`src/rtl/fifo_pkg.sv`:
```
// Shared constants for the synchronous FIFO: show-ahead mode selectors and the
// occupancy counter width, which must be able to represent a completely full FIFO.
package fifo_pkg;

    localparam int SHOWAHEAD_OFF = 32'sd0;
    localparam int SHOWAHEAD_ON  = 32'sd1;

    function automatic int usedw_width(input int addr_width);
        return addr_width + 32'sd1;
    endfunction

endpackage

```
`src/rtl/ram_sdp.sv`:
```
// Simple dual-port RAM, one write port and one registered read port.
// A read that hits the address being written in the same cycle returns the new word.
module ram_sdp #(
    parameter int DATA_WIDTH = 32,
    parameter int ADDR_WIDTH = 4
) (
    input  logic                  clock,
    input  logic                  sclr,
    input  logic                  wr_en,
    input  logic [ADDR_WIDTH-1:0] wr_addr,
    input  logic [DATA_WIDTH-1:0] wr_data,
    input  logic                  rd_en,
    input  logic [ADDR_WIDTH-1:0] rd_addr,
    output logic [DATA_WIDTH-1:0] rd_data
);

    logic [DATA_WIDTH-1:0] mem_r [(32'sd1 << ADDR_WIDTH)];

    // storage array: contents survive sclr
    always_ff @(posedge clock) begin
        if (wr_en) begin
            mem_r[wr_addr] <= wr_data;
        end
    end

    // read register, write-first on address collision so a prefetch sees a same-edge write
    always_ff @(posedge clock) begin
        if (sclr) begin
            rd_data <= {DATA_WIDTH{1'b0}};
        end else if (rd_en) begin
            if (wr_en && (wr_addr == rd_addr)) begin
                rd_data <= wr_data;
            end else begin
                rd_data <= mem_r[rd_addr];
            end
        end
    end

endmodule

```
`src/rtl/fifo_sync.sv`:
```
// Synchronous FIFO: pointers, occupancy counter, registered flags and error pulses,
// plus the show-ahead prefetch addressing in front of the ram_sdp storage.
module fifo_sync
    import fifo_pkg::*;
#(
    parameter int DATA_WIDTH       = 32,
    parameter int ADDR_WIDTH       = 4,
    parameter int SHOWAHEAD        = SHOWAHEAD_OFF,
    parameter int ALMOST_FULL_LVL  = (32'sd1 << ADDR_WIDTH) - 32'sd2,
    parameter int ALMOST_EMPTY_LVL = 32'sd2
) (
    input  logic                                 clock,
    input  logic                                 sclr,
    input  logic [DATA_WIDTH-1:0]                data,
    input  logic                                 wrreq,
    input  logic                                 rdreq,
    output logic [DATA_WIDTH-1:0]                q,
    output logic                                 empty,
    output logic                                 full,
    output logic                                 almost_empty,
    output logic                                 almost_full,
    output logic [usedw_width(ADDR_WIDTH)-1:0]   usedw,
    output logic                                 overflow,
    output logic                                 underflow
);

    localparam int UW = usedw_width(ADDR_WIDTH);
    localparam logic [UW-1:0]         DEPTH_C = UW'(32'sd1 << ADDR_WIDTH);
    localparam logic [UW-1:0]         AF_LVL  = UW'(ALMOST_FULL_LVL);
    localparam logic [UW-1:0]         AE_LVL  = UW'(ALMOST_EMPTY_LVL);
    localparam logic [UW-1:0]         CNT_ONE = UW'(1'b1);
    localparam logic [ADDR_WIDTH-1:0] PTR_ONE = ADDR_WIDTH'(1'b1);

    if ((ADDR_WIDTH < 32'sd1) || (ALMOST_EMPTY_LVL < 32'sd1) ||
        (ALMOST_EMPTY_LVL > ALMOST_FULL_LVL) ||
        (ALMOST_FULL_LVL > (32'sd1 << ADDR_WIDTH)) ||
        ((SHOWAHEAD != SHOWAHEAD_OFF) && (SHOWAHEAD != SHOWAHEAD_ON))) begin : g_bad_params
        $error("fifo_sync: illegal parameter combination");
    end

    logic [ADDR_WIDTH-1:0] wr_ptr_r;
    logic [ADDR_WIDTH-1:0] rd_ptr_r;
    logic [ADDR_WIDTH-1:0] wr_ptr_nxt_s;
    logic [ADDR_WIDTH-1:0] rd_ptr_nxt_s;
    logic [UW-1:0]         usedw_r;
    logic [UW-1:0]         usedw_nxt_s;
    logic                  wr_accept_s;
    logic                  rd_accept_s;
    logic                  ram_wr_en_s;
    logic                  ram_rd_en_s;
    logic [ADDR_WIDTH-1:0] ram_rd_addr_s;
    logic                  empty_r;
    logic                  full_r;
    logic                  almost_empty_r;
    logic                  almost_full_r;
    logic                  overflow_r;
    logic                  underflow_r;

    // acceptance, next pointers/count, and RAM read control
    always_comb begin
        wr_accept_s  = wrreq && !full_r;
        rd_accept_s  = rdreq && !empty_r;
        ram_wr_en_s  = wr_accept_s && !sclr;
        wr_ptr_nxt_s = wr_accept_s ? (wr_ptr_r + PTR_ONE) : wr_ptr_r;
        rd_ptr_nxt_s = rd_accept_s ? (rd_ptr_r + PTR_ONE) : rd_ptr_r;
        case ({wr_accept_s, rd_accept_s})
            2'b10:   usedw_nxt_s = usedw_r + CNT_ONE;
            2'b01:   usedw_nxt_s = usedw_r - CNT_ONE;
            default: usedw_nxt_s = usedw_r;
        endcase
        // show-ahead keeps the read register loaded with the word at the next head
        if (SHOWAHEAD == SHOWAHEAD_ON) begin
            ram_rd_addr_s = rd_ptr_nxt_s;
            ram_rd_en_s   = (usedw_nxt_s != {UW{1'b0}});
        end else begin
            ram_rd_addr_s = rd_ptr_r;
            ram_rd_en_s   = rd_accept_s;
        end
    end

    // pointer, counter, flag and error-pulse registers
    always_ff @(posedge clock) begin
        if (sclr) begin
            wr_ptr_r       <= {ADDR_WIDTH{1'b0}};
            rd_ptr_r       <= {ADDR_WIDTH{1'b0}};
            usedw_r        <= {UW{1'b0}};
            empty_r        <= 1'b1;
            full_r         <= 1'b0;
            almost_empty_r <= 1'b1;
            almost_full_r  <= 1'b0;
            overflow_r     <= 1'b0;
            underflow_r    <= 1'b0;
        end else begin
            wr_ptr_r       <= wr_ptr_nxt_s;
            rd_ptr_r       <= rd_ptr_nxt_s;
            usedw_r        <= usedw_nxt_s;
            empty_r        <= (usedw_nxt_s == {UW{1'b0}});
            full_r         <= (usedw_nxt_s == DEPTH_C);
            almost_empty_r <= (usedw_nxt_s < AE_LVL);
            almost_full_r  <= (usedw_nxt_s >= AF_LVL);
            overflow_r     <= wrreq && full_r;
            underflow_r    <= rdreq && empty_r;
        end
    end

    ram_sdp #(
        .DATA_WIDTH (DATA_WIDTH),
        .ADDR_WIDTH (ADDR_WIDTH)
    ) u_ram (
        .clock   (clock),
        .sclr    (sclr),
        .wr_en   (ram_wr_en_s),
        .wr_addr (wr_ptr_r),
        .wr_data (data),
        .rd_en   (ram_rd_en_s),
        .rd_addr (ram_rd_addr_s),
        .rd_data (q)
    );

    assign empty        = empty_r;
    assign full         = full_r;
    assign almost_empty = almost_empty_r;
    assign almost_full  = almost_full_r;
    assign usedw        = usedw_r;
    assign overflow     = overflow_r;
    assign underflow    = underflow_r;

endmodule

```
`config.mk`:
```
export PLATFORM = asap7
export DESIGN_NAME = fifo_sync
export DESIGN_NICKNAME = d
export VERILOG_FILES = /design/src/rtl/fifo_pkg.sv /design/src/rtl/ram_sdp.sv /design/src/rtl/fifo_sync.sv
export SDC_FILE = /design/constraint.sdc
export NUM_CORES = 1
export LEC_CHECK = 0
export BUFFER_PORTS_ARGS = -buffer_cell BUFx4_ASAP7_75t_R
export CAP_MARGIN = 20
export CORE_ASPECT_RATIO = 1.4
export CORE_MARGIN = 1
export CORE_UTILIZATION = 56
export CORNER = WC
export DETAILED_ROUTE_END_ITERATION = 10
export PLACE_DENSITY = 0.75
export SYNTH_ARGS = -nofsm -noshare
export SYNTH_HDL_FRONTEND = slang
export SYNTH_SLANG_ARGS = --single-unit
```
`constraint.sdc`:
```
# times in ps, capacitances in fF
create_clock -name clock -period 560 [get_ports clock]
set_clock_uncertainty 15 [all_clocks]
set_input_delay 112 -clock clock [delete_from_list [all_inputs] [get_ports clock]]
set_output_delay 112 -clock clock [all_outputs]
set_load 2 [all_outputs]
```
# Yosys cells after proc, flatten, opt, wreduce, memory -nomap -nowiden
# Memory sizes are Yosys's and may differ from the RTL's. A register that Yosys moved wholly into a read port is not among the register bits.
# Index checks and enable logic that the tools add are counted.
# op_classes
addsub,4
magnitude_cmp,2
n_eq_ne,3
mux,3
reduce_logical,9
# ops
cell,count
case mux 5 bit (2 select lines),1
adder 4 x 1 -> 4 bit (second input constant),2
adder 5 x 1 -> 5 bit (second input constant),1
== test 5 bit (second input constant),1
greater-or-equal comparator 5 x 4 -> 1 bit (second input constant),1
logical AND 1 bit,5
logical NOT 5 bit,1
< comparator 5 x 2 -> 1 bit (second input constant),1
subtractor 5 x 1 -> 5 bit (second input constant),1
logical NOT 1 bit,3
== test 2 x 1 -> 1 bit (second input constant),1
== test 2 bit (second input constant),1
2-to-1 mux 1 bit,2
# totals
ff_bits,19
ram_bits,512
inputBits,36
output_inout_bits,43
wordCells,31
mem_count,1
# mem_list
memory,words,width,rd,rd_ports_with_merged_regs,write_ports,line,text
u_ram.mem_r,16,32,1,1,1,ram_sdp.sv:17,logic [DATA_WIDTH-1:0] mem_r [(32'sd1 << ADDR_WIDTH)];

# Depth between registers and ports, before layout
# Gate-level depths: netlist (run 1).
# depth
ltp_word,5
mapped_depth,11
mapped_depth_nobuf,10

# Hierarchy
# A second synthesis (run 1) with hierarchy kept.
# hier_totals
cells_unflattened,2957
hier_area_um2,374.575
# modules_own_cells
module,n_inst,cells_per_inst,area_each_um2,seq_area_each_um2
ram_sdp,1,2858,361.701,158.630
fifo_sync,1,99,12.874,5.540

# Least setup slack after synthesis (run 1)
# OpenSTA, ideal clock, no wires.
# synth_timing
kind,input port to flip-flop
start,input port wrreq
end,"register full_r, in the netlist full"
setup_time_ps,29.4
arrival_time_ps,544.0
required_time_ps,515.6
setup_slack_ps,-28.4
cell_stages,11
path_buffers,1
cell_sequence,BUFx3 NAND2x1 AND3x1 INVx1 FAx1 AND3x1 AND4x1 AO21x1 XNOR2x2 NOR2x1 AND3x1
# synth_between
elab_chain_len,4
elab_cells_between_ends,5
classes_between,eq/ne (3); mux (1); reduce/logical (1)
# synth_lines
element,line,text
"start, declared",fifo_sync.sv:15,"input logic wrreq,"
logical AND 1 bit *,fifo_sync.sv:61,wr_accept_s = wrreq && !full_r;
== test 2 x 1 -> 1 bit / == test 2 bit (equally long branches),fifo_sync.sv:66,"case ({wr_accept_s, rd_accept_s})"
case mux 5 bit (2 select lines) *,fifo_sync.sv:66,
== test 5 bit *,fifo_sync.sv:98,full_r <= (usedw_nxt_s == DEPTH_C);
"end signal, assigned",fifo_sync.sv:98,
"end, declared",fifo_sync.sv:53,logic full_r;
# Mark *: on every way between the ends. The rest lies on a longest branch, timed or not.
# A chain may end at the register's enable or synchronous reset.

==> key figures, run 1 <==
Placement
  • GPL Wtd Cong: 0.558
  • Placed instance area: 375 µm²
  • Dpl hpwl: 4.84 mm
  • Port Buffers: 78

Hold path
  • Min-delay src: data[31]
  • Worst min-delay path class: in -> reg

Synthesis
  • Area contributors post-synth: DFFHQNx1 (45%), AO21x1 (18%), NOR2x1 (13%), AND2x2 (5.8%), BUFx2 (3.9%)
  • Syn_nets: 2850
  • Synth Cell Area: 369 µm²
  • Synth cell types: 32
  • Dominant synthesized flop cell: DFFHQNx1
  • Async S/R FF share, synth: 0%
  • YS warnings: 1
  • Synth top cells by count: AO21x1 (771), DFFHQNx1 (563), NOR2x1 (554)
  • Most frequent cell after synthesis: AO21x1
  • Gate Count Post-Synth: 2813
  • Yosys top cell area share: 44.5%
  • Avg Inst Size Synth: 0.131 µm²
  • Yosys reg bits: 563
  • Register area share after synthesis: 44.5%
  • Area leader, netlist: DFFHQNx1

Setup path
  • Kind of critical path: reg -> reg
  • Crit path capture type: flop
  • Crit path DAT: 650 ps
  • CP startpoint kind: flop
  • Worst Path Max Fanout: 24
  • CP Data Required Time: 661 ps
  • Reg-to-Reg Start: ram_rd_addr_s[0]
  • CP startpoint: ram_rd_addr_s[0]

Global routing
  • First-pass GRT wire length: 11.6 mm
  • Largest net degree at the start of global routing: 67
  • Number of global-route vias before repair: 22000
  • Grt ovf: 0
  • Total GRT Usage: 11.6%

STA
  • Worst slew margin: 37.2%
  • Final Cycle Share: 97.9%
  • WHS: 7.83 ps
  • Pins Over Slew Limit: 0
  • Max Clk Rate: 1820 MHz
  • Worst-margin pin slew: 201 ps
  • Final setup violation count: 0
  • RSZ-0062 raised after global routing: false
  • Final Hold Fails: 0
  • Fin crit period: 548 ps

Detailed routing
  • Final WL: 7.58 mm
  • First DRT Iteration DRCs: 601
  • WL per Instance: 2.51 µm
  • Via/cell ratio: 7.91
  • DR pass1 iterations: 4
  • Detail Route Antenna Nets: 0
  • M3 routed WL: 3.91 mm
  • DRT M2 WL: 2.87 mm
  • DRC: 0
  • Via count: 23900
  • Highest metal layer with signal wires: M5
  • Routed wire length on M4: 673 µm

CTS
  • Reg clk slew, reported paths: 31 ps
  • Clk buf depth: 3
  • Setup repair bufs after CTS: 0
  • Clk Latency, worst-skew pair: 150 ps
  • Root Driver: BUFx8
  • PostCTS Resize Cnt: 0
  • CTS tree: built
  • Hold_buf cts: 0
  • CTS buffer count: 29
  • Sink Count: 563
  • H-tree Lvls: 1

Pwr
  • Net Switching: 730 µW
  • Internal: 1980 µW
  • PwrDens: 7000 nW/µm²
  • Total leakage power: 5.05 µW
  • Power share of the sequential group: 48.5%
  • Clk pwr share: 24.5%
  • Sw Share: 26.9%
  • Combinational share of power: 27.0%
  • Peak supply drop: 4.43 mV

Layout
  • N_diodes: 0
  • Final Instance Area: 387 µm²
  • Footprint of the multi-input gates: 180 µm²
  • Fraction of final layout cells sized beyond drive strength 1: 23.1%
  • Area growth from synthesis to layout: 5.06%
  • Register area: 164 µm²
  • Fin nets: 2808
  • Filler cells: 3202

Die
  • Num ports: 79
  • Die Area: 767 µm²
  • DIE WIDTH: 23.7 µm
  • Die Y: 32.4 µm
  • Initial Utilization: 56.3%
  • Core ar.: 655 µm²
  • Cell Rows: 112

Run
  • Max Cap Violations: 0

Run status
  • Status: finished clean
[power groups by stage]
stage                     clock, µW  combinational (µW)  sequential, µW
after global placement            0                 720            1340
after global routing            693                 765            1330
after CTS                       667                 731            1320
after floorplan                   0                 638            1330
final                           664                 732            1320
after detailed placement          0                 727            1350
[sequential cells by signal (all words and copies together) (netlist names)]
register / cells
underflow: 1
empty: 1
almost_full: 1
u_ram.mem_r: 512
wr_ptr_r: 4
ram_rd_addr_s: 4
overflow: 1
u_ram.rd_data: 32
full: 1
almost_empty: 1
usedw: 5
[critical path, cell delays in order, from the launching register on]
cell	delay, ps
DFFHQNx3	121
BUFx6f	49
BUFx2	63
OR2x2	41
OA211x2	54
AO21x1	37
OR3x1	43
OA211x2	59
NOR2x2	15
[placed cells by master, fill, tap and decap left out, drive strengths merged]
cell       n
OR3       35
AO22      76
NAND2     10
OR4        2
AO221     64
XOR2       1
AND4       4
XNOR2     10
AND2     244
DFFHQN   563
AND5       2
INV       56
OA211     52
OA21       1
AO21     771
FA         1
AO32       2
AND3      19
OR2       24
AOI21      3
BUF      257
CKINVDC    1
OAI21      1
NOR2     595
[logic make-up (layout without fill, tap and decap cells)]
family                   after synthesis  count (layout)  share of synthesized area (%)
adder cells (fa/ha/maj)                1               1                         0.0554
buffers and inverters                333             314                           6.65
XOR/XNOR                              11              11                          0.482
AND/OR/NAND/NOR                      935             935                           22.9
AO/OA/AOI/OAI                        970             970                           25.4
flip-flops                           563             563                           44.5
[layer usage]
metal | vias to the layer above | track usage (%)
M7 | - | 0
M6 | 0 | 0
M5 | 0 | 1.43
M4 | 101 | 1.53
M3 | 1240 | 25.7
M2 | 13200 | 26.9
M1 | 9342 | -
[layout make-up]
type	instances	area share, %
multi-input combinational	1917	46.5
sequential	563	42.4
timing repair buffer	209	5.55
clock buffer	48	3.03
tap	224	1.69
inverter	51	0.610
clock inverter	6	0.211
[path summary, 6_finish.rpt]
kind,endpoint,slack (ps),cells past startpoint
max,u_ram.rd_data[2],12,8
min,u_ram.mem_r[6][31],8,2
max reg2reg,u_ram.rd_data[2],12,8
min reg2reg,u_ram.mem_r[2][7],88,2
[stage by stage]
| step | total power (µW) | setup TNS [ps] | setup slack, ps | cells | util (%) |
|---|---|---|---|---|---|
| final | 2710 | 0 | 11.8 | 3018 | 59.2 |
| after global routing | 2780 | 0 | 2.68 | 3018 | 59.2 |
| after CTS | 2720 | 0 | 17.8 | 3018 | 59.2 |
| after detailed placement | 2070 | -21.3 | -14.0 | 2964 | 57.2 |
| after global placement | 2060 | -30.5 | -18.0 | 2964 | 57.2 |
| after floorplan | 1970 | 0 | 3.99 | 2813 | - |
Power figures use the tool's default switching activity.
==> run 2: changes to the inputs <==
Settings changed: PLACE_DENSITY 0.75 to default, PLACE_DENSITY_LB_ADDON from default to 0.05.
==> run 2 against run 1 <==
Net effect: die area stayed put; first-iteration DRC count shrank 15%; design area is 0.50% higher; utilization rose by 0.30 points; maximum frequency down 0.11%; highest routed layer unchanged; sequential share of layout area shrank 0.21 points; largest power group unchanged; global-route usage is 0.67 points higher; largest cell class unchanged; via count up 0.46%.
==> key figures, run 2 (synthesis gave the netlist of run 1 again) <==
Detailed routing
  • Detail Route Antenna Nets: 0 (unchanged)
  • Final WL: 7.98 mm (+5.2%)
  • Via count: 24000 (+0.46%)
  • DRC: 0 (unchanged)
  • Via/cell ratio: 7.91 (about the same)
  • WL per Instance: 2.63 µm (+4.8%)
  • DR pass1 iterations: 4 (unchanged)
  • First DRT Iteration DRCs: 508 (-15%)

Layout
  • N_diodes: 0 (unchanged)
  • Fin nets: 2821 (+0.46%)
  • Non-Filler Instances: 3032 (+0.46%)
  • Most frequent cells in the layout: AO21x1 (771), DFFHQNx1 (561), NOR2x1 (554)
  • Final Instance Area: 389 µm² (+0.50%)
  • Register area: 164 µm² (unchanged)
  • Filler cells: 3338 (+4.2%)
  • Commonest non-fill, non-tap cell in the layout: AO21x1
  • Fraction of final layout cells sized beyond drive strength 1: 23.5% (+0.38 points)
  • Max FFs per register: 512 (unchanged)
  • Area growth from synthesis to layout: 5.59%
  • Footprint of the multi-input gates: 180 µm² (unchanged)
  • Top reg by flops: u_ram.mem_r

Setup path
  • Register-to-Register Path Depth: 8 (unchanged)
  • CP Data Required Time: 662 ps (about the same)
  • Reg-to-Reg Start: ram_rd_addr_s[0]
  • R2r endpoint: u_ram.rd_data[20]
  • Worst Path Max Fanout: 28 (+17%)
  • R2R Setup Slk: 11 ps (about the same)
  • Crit path capture type: flop
  • Kind of critical path: reg -> reg
  • Crit path DAT: 651 ps (+2 ps)
  • CP startpoint kind: flop

STA
  • Worst slew margin: 35.4% (-1.8 points)
  • RSZ-0062 raised after global routing: false
  • Final Hold Fails: 0 (unchanged)
  • Pins Over Slew Limit: 0 (unchanged)
  • Final Worst Setup Slack: 11.2 ps (-0.618 ps)
  • Fin crit period: 549 ps (+0.618 ps)
  • Worst-margin pin slew: 207 ps (+5.83 ps)
  • Max Clk Rate: 1820 MHz (-0.11%)
  • Final Cycle Share: 98.0% (+0.11 points)
  • Final setup violation count: 0 (unchanged)

Die
  • Initial Utilization: 56.3% (unchanged)
  • Cell Rows: 112 (unchanged)
  • Die Area: 767 µm² (unchanged)
  • Die Y: 32.4 µm (unchanged)
  • DIE WIDTH: 23.7 µm (unchanged)
  • Num ports: 79 (unchanged)
  • Core ar.: 655 µm² (unchanged)

Hold path
  • Hold Path Stages: 3 (+1)
  • Min-delay src: sclr
  • Hold worst-path end: wr_ptr_r[1]
  • Worst min-delay path class: in -> reg

Global routing
  • Grt ovf: 0 (unchanged)
  • Largest net degree at the start of global routing: 48 (-28%)
  • Number of global-route vias before repair: 21800 (-0.72%)
  • First-pass GRT wire length: 12.0 mm (+3.7%)
  • Total GRT Usage: 12.2% (+0.67 points)

Pwr
  • Total leakage power: 5.12 µW (+1.5%)
  • PwrDens: 7010 nW/µm² (+0.17%)
  • Power, Total: 2730 µW (+0.67%)
  • Peak supply drop: 4.52 mV (+1.9%)

CTS
  • Root Driver: BUFx8
  • Sink Count: 563 (unchanged)
  • H-tree Lvls: 1 (unchanged)
  • Clk Latency, worst-skew pair: 150 ps (about the same)
  • Reg clk slew, reported paths: 26 ps (-6 ps)
  • Hold_buf cts: 0 (unchanged)
  • Setup repair bufs after CTS: 0 (unchanged)
  • CTS tree: built
  • Clk buf depth: 3 (unchanged)
  • PostCTS Resize Cnt: 0 (unchanged)
  • CTS buffer count: 30 (+3.4%)

Placement
  • GPL Wtd Cong: 0.557 (-0.14%)
  • Post-Place Cells: 2976 (+0.40%)
  • Pre-CTS setup slack: 3.69 ps (+17.7 ps)
  • Placed instance area: 377 µm² (+0.46%)
  • Dpl hpwl: 5.07 mm (+4.9%)
  • Port Buffers: 78 (unchanged)

Run
  • Max Cap Violations: 0 (unchanged)

Run status
  • Status: finished clean
-- run 2: changes by cell type in the layout (fill, tap and decap cells not counted), sizes merged --
| cell | change |
|---|---|
| INV | +7 |
| CKINVDC | -1 |
| BUF | +8 |
-- run 2: cell type report --
type                            instances  area share [%]
Clock buffer                           44            3.06
Clock inverter                         12           0.232
Inverter                               51           0.607
Multi-Input combinational cell       1917            46.3
Sequential cell                       563            42.2
Tap cell                              224            1.68
Timing Repair Buffer                  221            5.96
-- run 2: power by group --
| part | leakage [µW] | switching [µW] | internal [µW] |
|---|---|---|---|
| clock network | 0.269 | 321 | 358 |
| registers | 1.81 | 106 | 1210 |
| logic | 3.04 | 305 | 427 |
-- run 2: critical path, cell delays in order (launching register included) --
cell,delay [ps]
DFFHQNx3,129
BUFx6f,54
BUFx6f,50
OR2x2,38
OA211x2,54
AO21x1,34
OR3x1,45
OA211x2,61
NOR2x2,15
-- run 2: how the worst max path moves through the flow --
stage / from / end / slack [ps] / cells past startpoint
3_3_place_gp: wrreq / full / -2 / 11
6_report: ram_rd_addr_s[0] / u_ram.rd_data[20] / 11 / 8
3_5_place_dp: wrreq / full / 4 / 11
5_1_grt: ram_rd_addr_s[0] / u_ram.rd_data[20] / 4 / 8
2_1_floorplan: wrreq / full / 4 / 11
4_1_cts: ram_rd_addr_s[0] / u_ram.rd_data[10] / 16 / 8
-- run 2: metal layers --
metal	GRT usage (%)	wire [µm]	share of wire (%)
M2	28.6	3110	39
M3	27.4	4140	52
M4	1.44	619	7.8
M5	1.35	117	1.5
M6	0	0	0
M7	0	0	0
-- run 2: stage by stage --
step / util, % / hold WS, ps / TNS (ps)
after CTS: 59.5 / 2.79 / 0
after global routing: 59.5 / 2.31 / 0
after detailed placement: 57.5 / 87.5 / 0
after floorplan: - / 86.0 / 0
final: 59.5 / 10.8 / 0
after global placement: 57.5 / 87.7 / -2.23
==> run 3: changes to the inputs <==
Settings changed: MAX_ROUTING_LAYER from default to M5.
==> run 3 against run 2 <==
Net effect: register-to-register slack better by 5 ps; critical path depth did not move; non-clock buffer count down 3; die area unchanged; wire length is 0.40% lower; sequential power hardly changed; critical path type unchanged; largest cell class unchanged.
==> key figures, run 3 (synthesis gave the netlist of run 1 again) <==
Run status
  • Status: finished clean

Die
  • Die Area: 767 µm² (unchanged)
  • Num ports: 79 (unchanged)
  • DIE WIDTH: 23.7 µm (unchanged)
  • Cell Rows: 112 (unchanged)
  • Initial Utilization: 56.3% (unchanged)
  • Core ar.: 655 µm² (unchanged)
  • Die Y: 32.4 µm (unchanged)

Hold path
  • Hold Path Stages: 3 (unchanged)
  • Worst min-delay path class: in -> reg

Layout
  • Non-Filler Instances: 3025 (-0.23%)
  • Fin nets: 2817 (-0.14%)
  • N_diodes: 0 (unchanged)
  • Max FFs per register: 512 (unchanged)
  • Most frequent cells in the layout: AO21x1 (771), DFFHQNx1 (561), NOR2x1 (554)
  • Fraction of final layout cells sized beyond drive strength 1: 23.3% (-0.19 points)
  • Top reg by flops: u_ram.mem_r
  • Commonest non-fill, non-tap cell in the layout: AO21x1
  • Area growth from synthesis to layout: 5.19%

CTS
  • Root Driver: BUFx8
  • Clk buf depth: 3 (unchanged)
  • H-tree Lvls: 1 (unchanged)
  • CTS buffer count: 29 (-3.3%)
  • Clk Latency, worst-skew pair: 148 ps (-2 ps)
  • Setup repair bufs after CTS: 0 (unchanged)
  • Reg clk slew, reported paths: 28 ps (+3 ps)
  • CTS tree: built
  • Hold_buf cts: 0 (unchanged)
  • PostCTS Resize Cnt: 0 (unchanged)
  • Sink Count: 563 (unchanged)

Detailed routing
  • Via/cell ratio: 7.94 (+0.39%)
  • First DRT Iteration DRCs: 630 (+24%)
  • DR pass1 iterations: 4 (unchanged)
  • Final WL: 7.95 mm (-0.40%)
  • Detail Route Antenna Nets: 0 (unchanged)
  • DRC: 0 (unchanged)
  • Via count: 24000 (+0.16%)
  • WL per Instance: 2.63 µm (-0.17%)

Setup path
  • CP max-delay cell: DFFHQNx3
  • CP Data Required Time: 659 ps (-3 ps)
  • CP peak stage delay: 130 ps (about the same)
  • Register-to-Register Path Depth: 8 (unchanged)
  • Kind of critical path: reg -> reg
  • Crit path DAT: 643 ps (-8 ps)
  • Crit path capture type: flop
  • CP startpoint kind: flop
  • R2R Setup Slk: 16 ps (+5 ps)
  • Worst Path Max Fanout: 28 (unchanged)
  • CP Cell Sequence: BUFx6f -> BUFx2 -> AND2x2 -> AO21x1 -> AO22x1 -> OR3x1 -> OA211x2 -> NOR2x2

STA
  • WHS: 11.9 ps (+1.13 ps)
  • Final Worst Setup Slack: 16.3 ps (+5.13 ps)
  • Setup TNS: 0 ps (unchanged)
  • Final Cycle Share: 97.1% (-0.92 points)
  • Max Clk Rate: 1840 MHz (+0.94%)
  • Fin crit period: 544 ps (-5.13 ps)
  • Final Hold Fails: 0 (unchanged)
  • Final setup violation count: 0 (unchanged)
  • RSZ-0062 raised after global routing: false
  • Pins Over Slew Limit: 0 (unchanged)
  • Worst-margin pin slew: 227 ps (+19.9 ps)
  • Worst slew margin: 29.2% (-6.2 points)

Global routing
  • First-pass GRT wire length: 12.0 mm (about the same)
  • Largest net degree at the start of global routing: 49 (+2.1%)
  • Total GRT Usage: 15.9% (+3.7 points)
  • Grt ovf: 0 (unchanged)
  • Number of global-route vias before repair: 21900 (+0.53%)

Placement
  • Dpl hpwl: 5.04 mm (-0.57%)
  • Pre-CTS setup slack: -6.43 ps (-10.1 ps)
  • GPL Wtd Cong: 0.623 (+12%)
  • Port Buffers: 78 (unchanged)
  • Post-Place Cells: 2973 (-0.10%)

Pwr
  • Power, Total: 2690 µW (-1.4%)
  • PwrDens: 6940 nW/µm² (-1.0%)
  • Peak supply drop: 3.97 mV (-12%)
  • Total leakage power: 5.08 µW (-0.72%)

Run
  • Max Cap Violations: 0 (unchanged)
run 3: changes by cell type in the layout (fill, tap and decap cells not counted), moves of 2 or more:
cell,previous run,this run
BUFx3,27,25
BUFx6f,50,48
INVx3,12,6
BUFx2,49,53
BUFx4f,4,6
BUFx5,18,16
BUFx16f,28,26
run 3: metrics by stage:
stage	area, µm²	util, %
CTS	388	59.2
floorplan	369	-
detailed placement	376	57.4
global route	388	59.2
finish	388	59.2
global placement	376	57.4
run 3: cell type report:
class | count | area (µm²)
flip-flops and latches | 563 | 164
inverters | 51 | 2.36
multi-input cells | 1917 | 180
repair buffers | 218 | 22.7
clock inverters | 8 | 0.685
clock buffers | 44 | 11.1
fillers | 3360 | 267
well taps | 224 | 6.53
run 3: worst paths after layout:
path | from | end
hold / removal | sclr | wr_ptr_r[1]
hold reg to reg | u_ram.mem_r[8][24] | u_ram.mem_r[8][24]
setup / recovery | ram_rd_addr_s[0] | u_ram.rd_data[20]
setup reg to reg | ram_rd_addr_s[0] | u_ram.rd_data[20]
run 3: power by group:
group,switching [µW],leakage [µW],internal (µW)
clock,316,0.248,330
combinational,303,3.02,425
sequential,106,1.81,1210
total,725,5.08,1960
run 3: layer usage:
metal	share of wire, %	routed length [µm]	global-route usage [%]	vias up
M1	-	-	-	9358
M6	0	0	-	0
M7	0	0	-	-
M2	39	3110	28.6	13400
M4	7.4	586	1.40	97
M5	1.5	121	1.45	0
M3	52	4130	27.4	1117
run 3: worst max-delay path, delay by kind of cell, from the launching register on:
family	cells	cell delay (ps)
AO/OA/AOI/OAI	3	134
flip-flops	1	130
buffers and inverters	2	118
AND/OR/NAND/NOR	3	105
